`src/rtl/ifu_prefetch.sv`:
```
// rtl/ifu_prefetch.sv - instruction-fetch unit with credit-limited memory requests and prefetch FIFO
module ifu_prefetch #(
    parameter int                   CPU_WIDTH       = 32,
    parameter int                   FIFO_DEPTH      = 4,
    parameter int                   MAX_OUTSTANDING = 2,
    parameter logic [CPU_WIDTH-1:0] RESET_PC        = '0,
    parameter int                   PC_STEP         = 4
) (
    input  logic                          clk,
    input  logic                          rst,
    input  logic                          redirect_valid,
    input  logic [CPU_WIDTH-1:0]          redirect_pc,
    output logic                          imem_req_valid,
    input  logic                          imem_req_ready,
    output logic [CPU_WIDTH-1:0]          imem_req_addr,
    input  logic                          imem_rsp_valid,
    input  logic [CPU_WIDTH-1:0]          imem_rsp_data,
    output logic                          inst_valid,
    input  logic                          inst_ready,
    output logic [CPU_WIDTH-1:0]          inst,
    output logic [CPU_WIDTH-1:0]          inst_pc,
    output logic [$clog2(FIFO_DEPTH):0]   fifo_count
);

    localparam int AW = $clog2(FIFO_DEPTH);
    localparam int CW = AW + 1;
    localparam int OW = $clog2(MAX_OUTSTANDING + 1);
    localparam int SW = ((OW > CW) ? OW : CW) + 1;

    localparam logic [CPU_WIDTH-1:0] STEP    = CPU_WIDTH'(PC_STEP);
    localparam logic [OW-1:0]        MAX_OUT = OW'(MAX_OUTSTANDING);
    localparam logic [SW-1:0]        DEPTH_S = SW'(FIFO_DEPTH);

    // Architectural state
    logic [CPU_WIDTH-1:0]   fetch_pc_q, fetch_pc_d;
    logic [CPU_WIDTH-1:0]   rsp_pc_q, rsp_pc_d;
    logic [OW-1:0]          outstanding_q, outstanding_d;
    logic [OW-1:0]          discard_q, discard_d;
    logic [CW-1:0]          count_q, count_d;
    logic [AW-1:0]          wr_ptr_q, wr_ptr_d;
    logic [AW-1:0]          rd_ptr_q, rd_ptr_d;
    logic [2*CPU_WIDTH-1:0] mem_q [FIFO_DEPTH];

    logic [SW-1:0]          credit_sum;
    logic                   accept;
    logic                   rsp_take;
    logic                   rsp_drop;
    logic                   push;
    logic                   pop;
    logic [2*CPU_WIDTH-1:0] head;

    // Handshake decode: a request is only offered when a FIFO slot is reserved for its response
    always_comb begin
        credit_sum     = SW'(outstanding_q) + SW'(count_q);
        imem_req_valid = !rst && !redirect_valid
                         && (outstanding_q < MAX_OUT)
                         && (credit_sum < DEPTH_S);
        accept         = imem_req_valid && imem_req_ready;
        // A response with nothing outstanding is a memory protocol error; ignore it
        rsp_take       = imem_rsp_valid && (outstanding_q != '0);
        rsp_drop       = (discard_q != '0);
        push           = rsp_take && !rsp_drop && !redirect_valid;
        inst_valid     = (count_q != '0) && !redirect_valid;
        pop            = inst_valid && inst_ready;
    end

    // Next-state computation; a redirect overrides the normal PC/FIFO updates
    always_comb begin
        outstanding_d = outstanding_q + OW'(accept) - OW'(rsp_take);
        discard_d     = discard_q;
        fetch_pc_d    = fetch_pc_q;
        rsp_pc_d      = rsp_pc_q;
        count_d       = count_q + CW'(push) - CW'(pop);
        wr_ptr_d      = wr_ptr_q + AW'(push);
        rd_ptr_d      = rd_ptr_q + AW'(pop);

        if (rsp_take && rsp_drop) begin
            discard_d = discard_q - 1'b1;
        end
        if (accept) begin
            fetch_pc_d = fetch_pc_q + STEP;
        end
        if (push) begin
            rsp_pc_d = rsp_pc_q + STEP;
        end

        if (redirect_valid) begin
            // Everything still in flight belongs to the old path
            discard_d  = outstanding_d;
            fetch_pc_d = redirect_pc;
            rsp_pc_d   = redirect_pc;
            count_d    = '0;
            wr_ptr_d   = '0;
            rd_ptr_d   = '0;
        end
    end

    // Control registers with synchronous reset
    always_ff @(posedge clk) begin
        if (rst) begin
            fetch_pc_q    <= RESET_PC;
            rsp_pc_q      <= RESET_PC;
            outstanding_q <= '0;
            discard_q     <= '0;
            count_q       <= '0;
            wr_ptr_q      <= '0;
            rd_ptr_q      <= '0;
        end else begin
            fetch_pc_q    <= fetch_pc_d;
            rsp_pc_q      <= rsp_pc_d;
            outstanding_q <= outstanding_d;
            discard_q     <= discard_d;
            count_q       <= count_d;
            wr_ptr_q      <= wr_ptr_d;
            rd_ptr_q      <= rd_ptr_d;
        end
    end

    // Prefetch storage: each entry is {instruction, pc}; contents are qualified by count_q
    always_ff @(posedge clk) begin
        if (push) begin
            mem_q[wr_ptr_q] <= {imem_rsp_data, rsp_pc_q};
        end
    end

    // Head presentation, forced to zero whenever nothing is offered
    always_comb begin
        head          = mem_q[rd_ptr_q];
        inst          = inst_valid ? head[2*CPU_WIDTH-1:CPU_WIDTH] : '0;
        inst_pc       = inst_valid ? head[CPU_WIDTH-1:0] : '0;
        imem_req_addr = fetch_pc_q;
        fifo_count    = count_q;
    end

    // Stale-response bookkeeping can never exceed what is actually in flight
    a_discard_le_outstanding: assert property (@(posedge clk) disable iff (rst)
        discard_q <= outstanding_q);

endmodule
```
`config.mk`:
```
export PLATFORM = asap7
export DESIGN_NAME = ifu_prefetch
export DESIGN_NICKNAME = d
export VERILOG_FILES = /design/src/rtl/ifu_prefetch.sv
export SDC_FILE = /design/constraint.sdc
export NUM_CORES = 1
export LEC_CHECK = 0
export ABC_CLOCK_PERIOD_IN_PS = 480
export BUFFER_PORTS_ARGS = -buffer_cell BUFx2_ASAP7_75t_R
export CAP_MARGIN = 20
export CORE_ASPECT_RATIO = 1.25
export CORE_MARGIN = 2
export CORE_UTILIZATION = 40
export CORNER = TC
export CTS_BUF_LIST = BUFx4_ASAP7_75t_R BUFx8_ASAP7_75t_R
export DETAILED_ROUTE_END_ITERATION = 8
export REMOVE_ABC_BUFFERS = 1
export SYNTH_ARGS = -nofsm -noshare
export SYNTH_HDL_FRONTEND = slang
export SYNTH_SLANG_ARGS = --single-unit
```
`constraint.sdc`:
```
# times in ps, capacitances in fF
create_clock -name clk -period 480 [get_ports clk]
set_input_delay 144 -clock clk [delete_from_list [all_inputs] [get_ports clk]]
set_output_delay 144 -clock clk [all_outputs]
set_load 5 [all_outputs]
```
=== Word-level counts from Yosys, hierarchy flattened ===
Memory sizes are Yosys's and may differ from the RTL's. A register that Yosys moved wholly into a read port is not among the register bits.
Index checks and enable logic that the tools add are counted.

* Bits in registers: 75
* Bits in writable memories: 256
* Input port bits: 70
* Output and inout bits: 101
* Logic and storage cells: 51
* Memories: 1

{| class="wikitable"
|+ Memory list
! memory !! words !! width !! rd ports !! clocked after memory_dff !! write ports !! RTL line !! RTL
|-
| mem_q || 4 || 64 || 1 || 1 || 1 || 42 || <nowiki>logic [2*CPU_WIDTH-1:0] mem_q [FIFO_DEPTH];</nowiki>
|}

* $add $sub $neg: 10
* $lt $le $gt $ge: 2
* Muxes and demuxes: 11
* Reduce and logical (&&, ||, !) cells: 20

{| class="wikitable"
|+ Operators with widths
! cell !! count
|-
| 32-bit two-way mux || 6
|-
| 32-bit by 3-bit adder with 32-bit output, second input constant || 2
|-
| 1-bit logical AND || 10
|-
| 2-bit nonzero test || 5
|-
| 2-bit by 1-bit adder with 2-bit output || 3
|-
| 2-bit two-way mux || 3
|-
| 2-bit by 3-bit adder with 4-bit output || 1
|-
| 4-bit by 3-bit < comparator with 1-bit output, second input constant || 1
|-
| 3-bit by 1-bit adder with 3-bit output || 1
|-
| 1-bit logical NOT || 3
|-
| 3-bit nonzero test || 1
|-
| 3-bit by 1-bit subtractor with 3-bit output || 1
|-
| 2-bit < comparator, second input constant || 1
|-
| 1-bit two-way mux || 2
|-
| 2-bit OR reduction || 1
|-
| 2-bit by 1-bit subtractor with 2-bit output || 1
|-
| 2-bit by 1-bit subtractor with 2-bit output, second input constant || 1
|}

=== Longest topological paths before layout ===
Gate-level depths: netlist (run 1).

* Word-level depth: 8
* Depth in mapped cells: 10
* Mapped depth without buffers: 8

=== Worst setup path before layout (run 1) ===
No wires, ideal clock.

* Path type: input to output
* Start: input redirect_valid
* End: output inst_pc[22]
* Data arrival time: 320.7 ps
* Data required time: 336.0 ps
* Path slack: 15.3 ps
* Stages on the path: 6
* Path buffers: 3
* Cells stage by stage: BUFx2 AO31x2 INVx1 BUFx2 BUFx2 OA21x2

* Cells in the longest elaborated chain, start to end: 3

{| class="wikitable"
|+ Ends and longest elaborated chain
! item !! RTL line !! RTL
|-
| start, declared || 11 || <nowiki>input logic redirect_valid,</nowiki>
|-
| 1-bit logical NOT || 63 || <nowiki>inst_valid = (count_q != '0) && !redirect_valid;</nowiki>
|-
| 1-bit logical AND || 63 ||
|-
| named net inst_valid || 18 || <nowiki>output logic inst_valid,</nowiki>
|-
| 32-bit two-way mux || 130 || <nowiki>inst_pc = inst_valid ? head[CPU_WIDTH-1:0] : '0;</nowiki>
|-
| end, declared || 21 || <nowiki>output logic [CPU_WIDTH-1:0] inst_pc,</nowiki>
|}

The timed path passes the listed nets, and every way through them passes these cells.

==> flow_metrics.env, run 1 <==
export IMPL_power_frac_comb_pct=18.3
export IMPL_outcome="completed"
export IMPL_dominantRegCellSynth="DFFHQNx1"
export IMPL_grt_total_usage_pct=8.09
export IMPL_period_needed_ps=479
export IMPL_endpoint_kind="output pin"
export IMPL_finalHoldViolations=0
export IMPL_synth_top_cell_area_share_pct=40.4
export IMPL_cts_sinks=329
export IMPL_slew_viol_final=0
export IMPL_die_h_um=31.3
export IMPL_final_util_pct=45.5
export IMPL_globalRoutem2Util_pct=18.7
export IMPL_drive_gt1_share_pct=41.0
export IMPL_p_sw_share_pct=24.9
export IMPL_crit_path_start_kind="flip-flop"
export IMPL_yosys_warnings=1
export IMPL_worstReg2RegEnd="rsp_pc_q[20]"
export IMPL_rsz0062_at_grt="true"
export IMPL_top_usage_layer="M2"
export IMPL_avgSynthCellArea_um2=0.125
export IMPL_skew_ps=5.33
export IMPL_hp_class="reg -> reg"
export IMPL_wl_m2_um=2340
export IMPL_min_from="mem_q[0][28]"
export IMPL_gp_congestion=0.561
export IMPL_dieWidth_um=25.8
export IMPL_p_seq_share_pct=49.2
export IMPL_cellLeakagePower_nw=278
export IMPL_rr_worst_depth=6
export IMPL_max_cap_viol_count=0
export IMPL_yosysTopAreaCell="DFFHQNx1"
export IMPL_worst_pin_slew_ps=199
export IMPL_synth_cells=1897
export IMPL_synth_area_um2=238
export IMPL_vias_per_cell=7.47
export IMPL_setup_viol=0
export IMPL_dr_pass1_iters=4
export IMPL_grt_pass1_vias=15300
export IMPL_clk_pin_slew_worst_paths_ps=15
export IMPL_drt_iter0_drc=347
export IMPL_r2r_slack_ps=95
export IMPL_path_class="reg -> out"
export IMPL_ioPinCount=171
export IMPL_crit_fanout=37
export IMPL_whs_ps=54.8
export IMPL_hold_end="mem_q[0][28]"
export IMPL_routed_wl_m4_um=494
export IMPL_cts_tree="built"
export IMPL_synth_seq_area_share_pct=40.4
export IMPL_fin_crit_sh_pct=99.8
export IMPL_power_density_mw_per_mm2=8320
export IMPL_layout_commonest_cell="DFFHQNx1"
export IMPL_m3_length_um=2740
export IMPL_initial_utilization_pct=40.5
export IMPL_synth_seq_cells=329
export IMPL_num_vias=16600
export IMPL_grt_max_degree=75
export IMPL_cts_path_max_buffers=3
export IMPL_peakVddDrop_uv=4260
export IMPL_cts_root_buf="BUFx8"
export IMPL_numPortBuffers=170
export IMPL_setup_tns_final_ps=0
export IMPL_hold_depth=1
export IMPL_total_power_w=0.00222
export IMPL_post_drt_wl_per_cell_um=2.57
export IMPL_htree_levels=2
export IMPL_core_area_um2=586
export IMPL_grt_util_m4_pct=2.75
export IMPL_clkPwrFrac_pct=32.5
export IMPL_yosys_top_cells_area="DFFHQNx1, NAND2x1, OA21x2"
export IMPL_rows=100
export IMPL_drc=0
export IMPL_async_reset_ff_share_pct=0
export IMPL_clock_latency_ps=84
export IMPL_reg2reg_from="rsp_pc_q[3]"
export IMPL_mostFrequentLayoutCells="DFFHQNx1, NAND2x1, INVx1, OA21x2, OA211x2"
export IMPL_use_m3_pct=16.2
export IMPL_finalNetCount=2071
export IMPL_fmax_ghz=2.09
export IMPL_ant_nets=0
export IMPL_internal_power_w=0.00167
export IMPL_slew_headroom_pct=37.9
export IMPL_grt_pass1_wl_um=8530
export IMPL_switchingPower_w=0.000552
export IMPL_worstPathArrival_ps=335
export IMPL_antenna_cells=0
export IMPL_area_delta_synth_final_pct=12.2
export IMPL_wirelength_um=5720
export IMPL_synth_cell_types=32
export IMPL_required_ps=336
export IMPL_dieArea_um2=806
export IMPL_dp_hpwl_um=3790
export IMPL_grt_ovfl_total=0
export IMPL_cts_made_buffers=40
[logic make-up (layout without fill, tap and decap cells)]
family                   after synthesis  after routing  synth area share [%]
XOR/XNOR                              13             13                 0.877
adder cells (fa/ha/maj)                1              1                0.0859
buffers and inverters                357            487                  8.77
AND/OR/NAND/NOR                      592            592                  22.3
flip-flops                           329            329                  40.4
AO/OA/AOI/OAI                        605            605                  27.6
[cell usage after synthesis, types with 43 or more instances]
cell,count
AND2x2,128
INVx1,193
OA211x2,143
OA21x2,191
NOR2x1,99
OR3x1,43
AOI21x1,56
DFFHQNx1,329
BUFx2,144
NAND2x1,245
AO21x1,139
[state kept, by name (all words and copies together), names as in the netlist]
register,cells
fifo_count,3
discard_q,2
rsp_pc_q,31
mem_q,256
outstanding_q,2
rd_ptr_q,2
imem_req_addr,31
wr_ptr_q,2
[area by class of cell]
class,count,area [um^2]
repair buffers,225,22.4
clock inverters,3,0.175
fillers,2945,319
multi-input cells,1211,123
inverters,193,8.47
clock buffers,66,10.7
flip-flops and latches,329,96.0
well taps,200,5.83
[what timing repair did]
action	4_1_cts	5_1_grt
cloned	1	9
pin swaps	5	53
endpoints found under the hold margin	0	0
gates resized for setup	7	112
setup endpoints to repair	46	63
setup buffers	2	2
hold buffers	0	0
[how the worst max path moves through the flow]
stage	startpoint	endpoint	slack, ps	cells after the start
3_5_place_dp	redirect_valid	inst[24]	28	6
5_1_grt	fifo_count[1]	inst_pc[19]	-16	5
2_1_floorplan	rd_ptr_q[0]	inst[0]	-692	2
6_report	rd_ptr_q[0]	inst_pc[27]	0.9	6
4_1_cts	rd_ptr_q[0]	inst_pc[11]	0.2	6
3_3_place_gp	redirect_valid	inst[6]	30	6
[power groups by stage]
stage          registers [W]  logic [W]  clock network, W
3_3_place_gp         0.00111   0.000396                 0
6_report             0.00109   0.000406          0.000720
4_1_cts              0.00108   0.000398          0.000731
3_5_place_dp         0.00111   0.000395                 0
5_1_grt              0.00110   0.000428          0.000758
2_1_floorplan        0.00110   0.000337                 0
[stage by stage]
stage / setup slack, ps / area (um^2) / cells
after detailed placement: 28.3 / 249 / 2144
after CTS: 0.223 / 260 / 2216
after global placement: 29.6 / 249 / 2144
final: 0.852 / 267 / 2227
after global routing: -15.5 / 267 / 2227
after floorplan: -692 / 225 / 1733
[routing by layer]
layer | vias to the layer above | part of all wire [%]
M6 | 0 | 0
M4 | 128 | 8.6
M7 | - | 0
M1 | 6572 | -
M5 | 0 | 2.6
M3 | 804 | 48
M2 | 9127 | 41
[critical path: stages, from the launching register on]
cell and delay [ps]:
DFFHQNx3 76, BUFx12f 27, BUFx24 29, NAND2x1 20
OA211x2 31, OA21x2 22, BUFx3 23
(Power assumes the default switching activity.)
==> inputs of run 2 (changes only) <==
Settings changed: SETUP_SLACK_MARGIN set to 2.0.
==> run 2 against run 1 <==
Fmax rose by 1.4%. Combinational power barely moved. Worst hold slack improved by 0.064 ps. Sequential power barely moved. Flip-flop and latch count did not move. Clock-buffer cell count did not move. First-iteration DRC count rose by 2.0%. Power rose by 0.24%. Clock skew rose by 0.11 ps. Routed wire length rose by 2.0%. Core utilization rose by 0.95 points. Highest routed layer unchanged.
==> flow_metrics.env, run 2 (same netlist as run 1, synthesis figures left out) <==
export IMPL_endpoint_kind="output pin"
export IMPL_die_h_um=31.3
export IMPL_place_area_um2=249
export IMPL_layout_commonest_cell="DFFHQNx1"
export IMPL_finalHoldViolations=0
export IMPL_skew_ps=5.44
export IMPL_reg2reg_from="rsp_pc_q[3]"
export IMPL_clock_latency_ps=84
export IMPL_slew_viol_final=0
export IMPL_htree_levels=2
export IMPL_peakVddDrop_uv=4260
export IMPL_max_stage_delay_ps=73
export IMPL_worstPathArrival_ps=329
export IMPL_crit_start="rd_ptr_q[0]"
export IMPL_n_fill_cell=2950
export IMPL_core_area_um2=586
export IMPL_wirelength_um=5840
export IMPL_initial_utilization_pct=40.5
export IMPL_num_vias=16800
export IMPL_power_density_mw_per_mm2=8170
export IMPL_mostFrequentLayoutCells="DFFHQNx1, NAND2x1, INVx1, OA21x2, OA211x2"
export IMPL_cts_root_buf="BUFx8"
export IMPL_required_ps=336
export IMPL_regMostFlops="mem_q"
export IMPL_finalNetCount=2085
export IMPL_dr_pass1_iters=4
export IMPL_grt_ovfl_total=0
export IMPL_post_drt_wl_per_cell_um=2.60
export IMPL_numPortBuffers=170
export IMPL_cts_tree="built"
export IMPL_cellLeakagePower_nw=296
export IMPL_clk_pin_slew_worst_paths_ps=16
export IMPL_dp_hpwl_um=3790
export IMPL_rsz0062_at_grt="true"
export IMPL_dieArea_um2=806
export IMPL_setup_tns_final_ps=0
export IMPL_area_delta_synth_final_pct=14.6
export IMPL_largest_reg_flops=256
export IMPL_crit_fanout=18
export IMPL_path_class="reg -> out"
export IMPL_drt_iter0_drc=354
export IMPL_drive_gt1_share_pct=41.7
export IMPL_outcome="completed"
export IMPL_gp_congestion=0.561
export IMPL_worst_pin_slew_ps=192
export IMPL_cts_sinks=329
export IMPL_period_needed_ps=473
export IMPL_rows=100
export IMPL_grt_pass1_wl_um=8530
export IMPL_cts_made_buffers=40
export IMPL_drc=0
export IMPL_path_buf_inv=4
export IMPL_grt_total_usage_pct=8.09
export IMPL_ioPinCount=171
export IMPL_cp_cell_sequence="BUFx6f -> BUFx3 -> BUFx16f -> NAND2x2 -> OA211x2 -> OA21x2 -> BUFx3"
export IMPL_crit_path_start_kind="flip-flop"
export IMPL_ctsHoldBuffers=0
export IMPL_setup_viol=0
export IMPL_crit_path_top_delay_cell="DFFHQNx3"
export IMPL_min_from="mem_q[0][26]"
export IMPL_grt_max_degree=75
export IMPL_antenna_cells=0
export IMPL_postLayoutCellArea_um2=272
export IMPL_fin_crit_sh_pct=98.5
export IMPL_multiInputGateArea_um2=124
export IMPL_max_cap_viol_count=0
export IMPL_hp_class="reg -> reg"
export IMPL_grt_pass1_vias=15400
export IMPL_fmax_ghz=2.12
export IMPL_cpLargestDelayFamily="buffers and inverters"
export IMPL_vias_per_cell=7.48
export IMPL_ant_nets=0
export IMPL_slew_headroom_pct=40.0
export IMPL_cp_common_cell="BUFx3"
export IMPL_cts_path_max_buffers=3
export IMPL_seq_area_um2=96.0
export IMPL_dieWidth_um=25.8
==> run 2: cell count changes in the layout (fill, tap and decap cells not counted), sizes merged <==
cell,before,now
BUF,291,305
==> run 2: cell type report <==
cell class,instances,share of cell area [%]
multi-input cells,1211,45.4
inverters,193,3.12
clock inverters,3,0.0642
flip-flops and latches,329,35.2
clock buffers,66,3.95
repair buffers,239,10.1
well taps,200,2.14
==> run 2: final timing paths <==
path                            slack, ps  cells past startpoint           end
worst min-delay path                   55                      1  mem_q[0][26]
worst max register to register         97                      6  rsp_pc_q[20]
worst max-delay path                    7                      7   inst_pc[25]
worst min register to register         55                      1  mem_q[0][26]
==> run 2: timing repair <==
item | CTS | global route
gates resized for setup | 10 | 202
setup buffers | 2 | 6
pin swaps | 5 | 77
setup endpoints to repair | 55 | 63
gates cloned | 1 | 19
==> run 2: power breakdown <==
| group | internal [W] | total, W | switching [W] |
|---|---|---|---|
| combinational | 0.000251 | 0.000409 | 0.000158 |
| sequential | 0.000991 | 0.00109 | 0.000103 |
| clock | 0.000427 | 0.000721 | 0.000294 |
==> run 2: per-layer routing <==
metal / vias up / global-route usage (%) / wire length (um)
M7: - / 0 / 0
M6: 0 / 0 / 0
M5: 0 / 1.74 / 152
M4: 133 / 2.75 / 493
M3: 805 / 16.2 / 2810
M2: 9225 / 18.7 / 2380
M1: 6600 / - / -
==> run 2: per-stage QoR <==
step | worst slack [ps] | hold WS [ps] | total power [W] | instances | utilization [%]
finish | 7.43 | 54.9 | 0.00222 | 2241 | 46.5
detailed placement | 28.3 | 55.0 | 0.00151 | 2144 | 42.4
global placement | 29.6 | 54.5 | 0.00150 | 2144 | 42.4
CTS | 0.969 | 55.1 | 0.00221 | 2216 | 44.4
global route | -17.3 | 56.0 | 0.00229 | 2241 | 46.5
floorplan | -692 | 53.5 | 0.00144 | 1733 | -
==> inputs of run 3 (changes only) <==
Settings changed: ABC_CLOCK_PERIOD_IN_PS 480 to 590.
Clock period 480 ps to 590 ps, I/O delays scaled along.
==> run 3 against run 2 <==
The flow now finishes with violations (setup timing). Core utilization fell by 2.5 points. Worst hold slack got worse by 0.30 ps. Power fell by 21%. Highest routed layer unchanged. Clock power fell by 22%. Non-clock buffer count fell by 35.
==> flow_metrics.env, run 3 (same netlist as run 1, synthesis figures left out) <==
export IMPL_outcome="finished with violations"
export IMPL_failed_checks="setup timing"
export IMPL_r2r_slack_ps=182
export IMPL_cts_resized=0
export IMPL_layout_commonest_cell="DFFHQNx1"
export IMPL_drive_gt1_share_pct=38.3
export IMPL_rsz0062_at_grt="false"
export IMPL_critPathCapture="inst_pc[24]"
export IMPL_path_class="in -> out"
export IMPL_endpoint_kind="output pin"
export IMPL_setup_tns_final_ps=-806
export IMPL_rr_worst_depth=5
export IMPL_grt_max_degree=97
export IMPL_dpl_worst_slack_ps=43.5
export IMPL_grt_pass1_vias=15300
export IMPL_max_stage_delay_ps=59
export IMPL_cts_path_max_buffers=3
export IMPL_place_area_um2=247
export IMPL_regMostFlops="mem_q"
export IMPL_dieArea_um2=806
export IMPL_crit_path_top_delay_cell="OA21x2"
export IMPL_cellLeakagePower_nw=254
export IMPL_vias_per_cell=7.42
export IMPL_cts_tree="built"
export IMPL_dp_hpwl_um=3680
export IMPL_slew_headroom_pct=3.57
export IMPL_ctsHoldBuffers=0
export IMPL_postLayoutCellArea_um2=258
export IMPL_crit_fanout=65
export IMPL_numPortBuffers=170
export IMPL_ant_nets=0
export IMPL_worst_pin_slew_ps=309
export IMPL_mostFrequentLayoutCells="DFFHQNx1, NAND2x1, INVx1, OA21x2, BUFx2"
export IMPL_fmax_ghz=1.61
export IMPL_dr_pass1_iters=4
export IMPL_peakVddDrop_uv=2590
export IMPL_num_vias=16300
export IMPL_power_density_mw_per_mm2=6830
export IMPL_setup_viol=43
export IMPL_required_ps=413
export IMPL_core_area_um2=586
export IMPL_drt_iter0_drc=361
export IMPL_largest_reg_flops=256
export IMPL_skew_ps=6.31
export IMPL_cp_cell_sequence="BUFx2 -> AO31x2 -> INVx2 -> BUFx6f -> OA21x2 -> BUFx2"
export IMPL_post_drt_wl_per_cell_um=2.49
export IMPL_antenna_cells=0
export IMPL_grt_total_usage_pct=7.91
export IMPL_gp_congestion=0.560
export IMPL_worstReg2RegEnd="rsp_pc_q[31]"
export IMPL_ioPinCount=171
export IMPL_drc=0
export IMPL_area_delta_synth_final_pct=8.42
export IMPL_clk_pin_slew_worst_paths_ps=14
export IMPL_wirelength_um=5470
export IMPL_clock_latency_ps=85
export IMPL_period_needed_ps=621
export IMPL_grt_pass1_wl_um=8320
export IMPL_crit_path_start_kind="input pin"
export IMPL_crit_start="redirect_valid"
export IMPL_cts_root_buf="BUFx8"
export IMPL_whs_ps=54.6
export IMPL_worstPathArrival_ps=444
export IMPL_cts_sinks=329
export IMPL_postCtsSetupRepairBufs=0
export IMPL_grt_ovfl_total=0
export IMPL_dieWidth_um=25.8
export IMPL_final_util_pct=44.0
export IMPL_cp_common_cell="BUFx2"
export IMPL_finalHoldViolations=0
export IMPL_hp_class="reg -> reg"
export IMPL_rows=100
export IMPL_htree_levels=2
export IMPL_slew_viol_final=0
export IMPL_die_h_um=31.3
export IMPL_layout_setup_ws_ps=-30.7
export IMPL_cts_made_buffers=41
export IMPL_finalNetCount=2051
export IMPL_max_cap_viol_count=0
export IMPL_initial_utilization_pct=40.5
export IMPL_fin_crit_sh_pct=105
export IMPL_reg2reg_from="rsp_pc_q[3]"
==> run 3: cell types whose count changed in the layout (fill, tap and decap cells not counted), sizes merged <==
cell,change
INV,-1
BUF,-39
==> run 3: final cells by class <==
type	count	area, um^2
repair buffers	204	16.2
inverters	193	8.47
clock buffers	62	10.1
clock inverters	2	0.131
multi-input cells	1211	121
flip-flops and latches	329	96.0
fillers	3029	328
well taps	200	5.83
==> run 3: how the worst min path moves through the flow <==
stage,to,slack (ps),cells past startpoint,from
floorplan,mem_q[0][8],53,1,mem_q[0][8]
global placement,mem_q[2][8],54,1,mem_q[2][8]
detailed placement,mem_q[2][12],55,1,mem_q[2][12]
CTS,mem_q[2][4],55,1,mem_q[2][4]
global route,mem_q[0][28],55,1,mem_q[0][28]
finish,mem_q[0][3],55,1,mem_q[0][3]
==> run 3: per-stage QoR <==
step           cells  total power (W)
2_1_floorplan   1733          0.00117
3_3_place_gp    2136          0.00122
3_5_place_dp    2136          0.00122
4_1_cts         2200          0.00177
5_1_grt         2201          0.00181
6_report        2201          0.00176
==> run 3: report_power, final <==
group / switching, W / internal [W] / total, W
Combinational: 0.000125 / 0.000193 / 0.000319
Clock: 0.000233 / 0.000327 / 0.000560
Sequential: 0.0000750 / 0.000807 / 0.000882
Total: 0.000433 / 0.00133 / 0.00176
==> run 3: worst max-delay path, delay by kind of cell <==
family	cells	cell delay, ps
buf+inv	4	79
compound gates	2	92
==> run 3: routing by layer <==
| metal | share of wire (%) | wire [um] | GRT usage, % | up-vias |
|---|---|---|---|---|
| M7 | 0 | 0 | 0 | - |
| M6 | 0 | 0 | 0 | 0 |
| M5 | 3.1 | 170 | 1.89 | 0 |
| M4 | 8.5 | 463 | 2.41 | 148 |
| M3 | 48 | 2610 | 16.2 | 785 |
| M2 | 41 | 2230 | 17.9 | 8874 |
| M1 | - | - | - | 6526 |
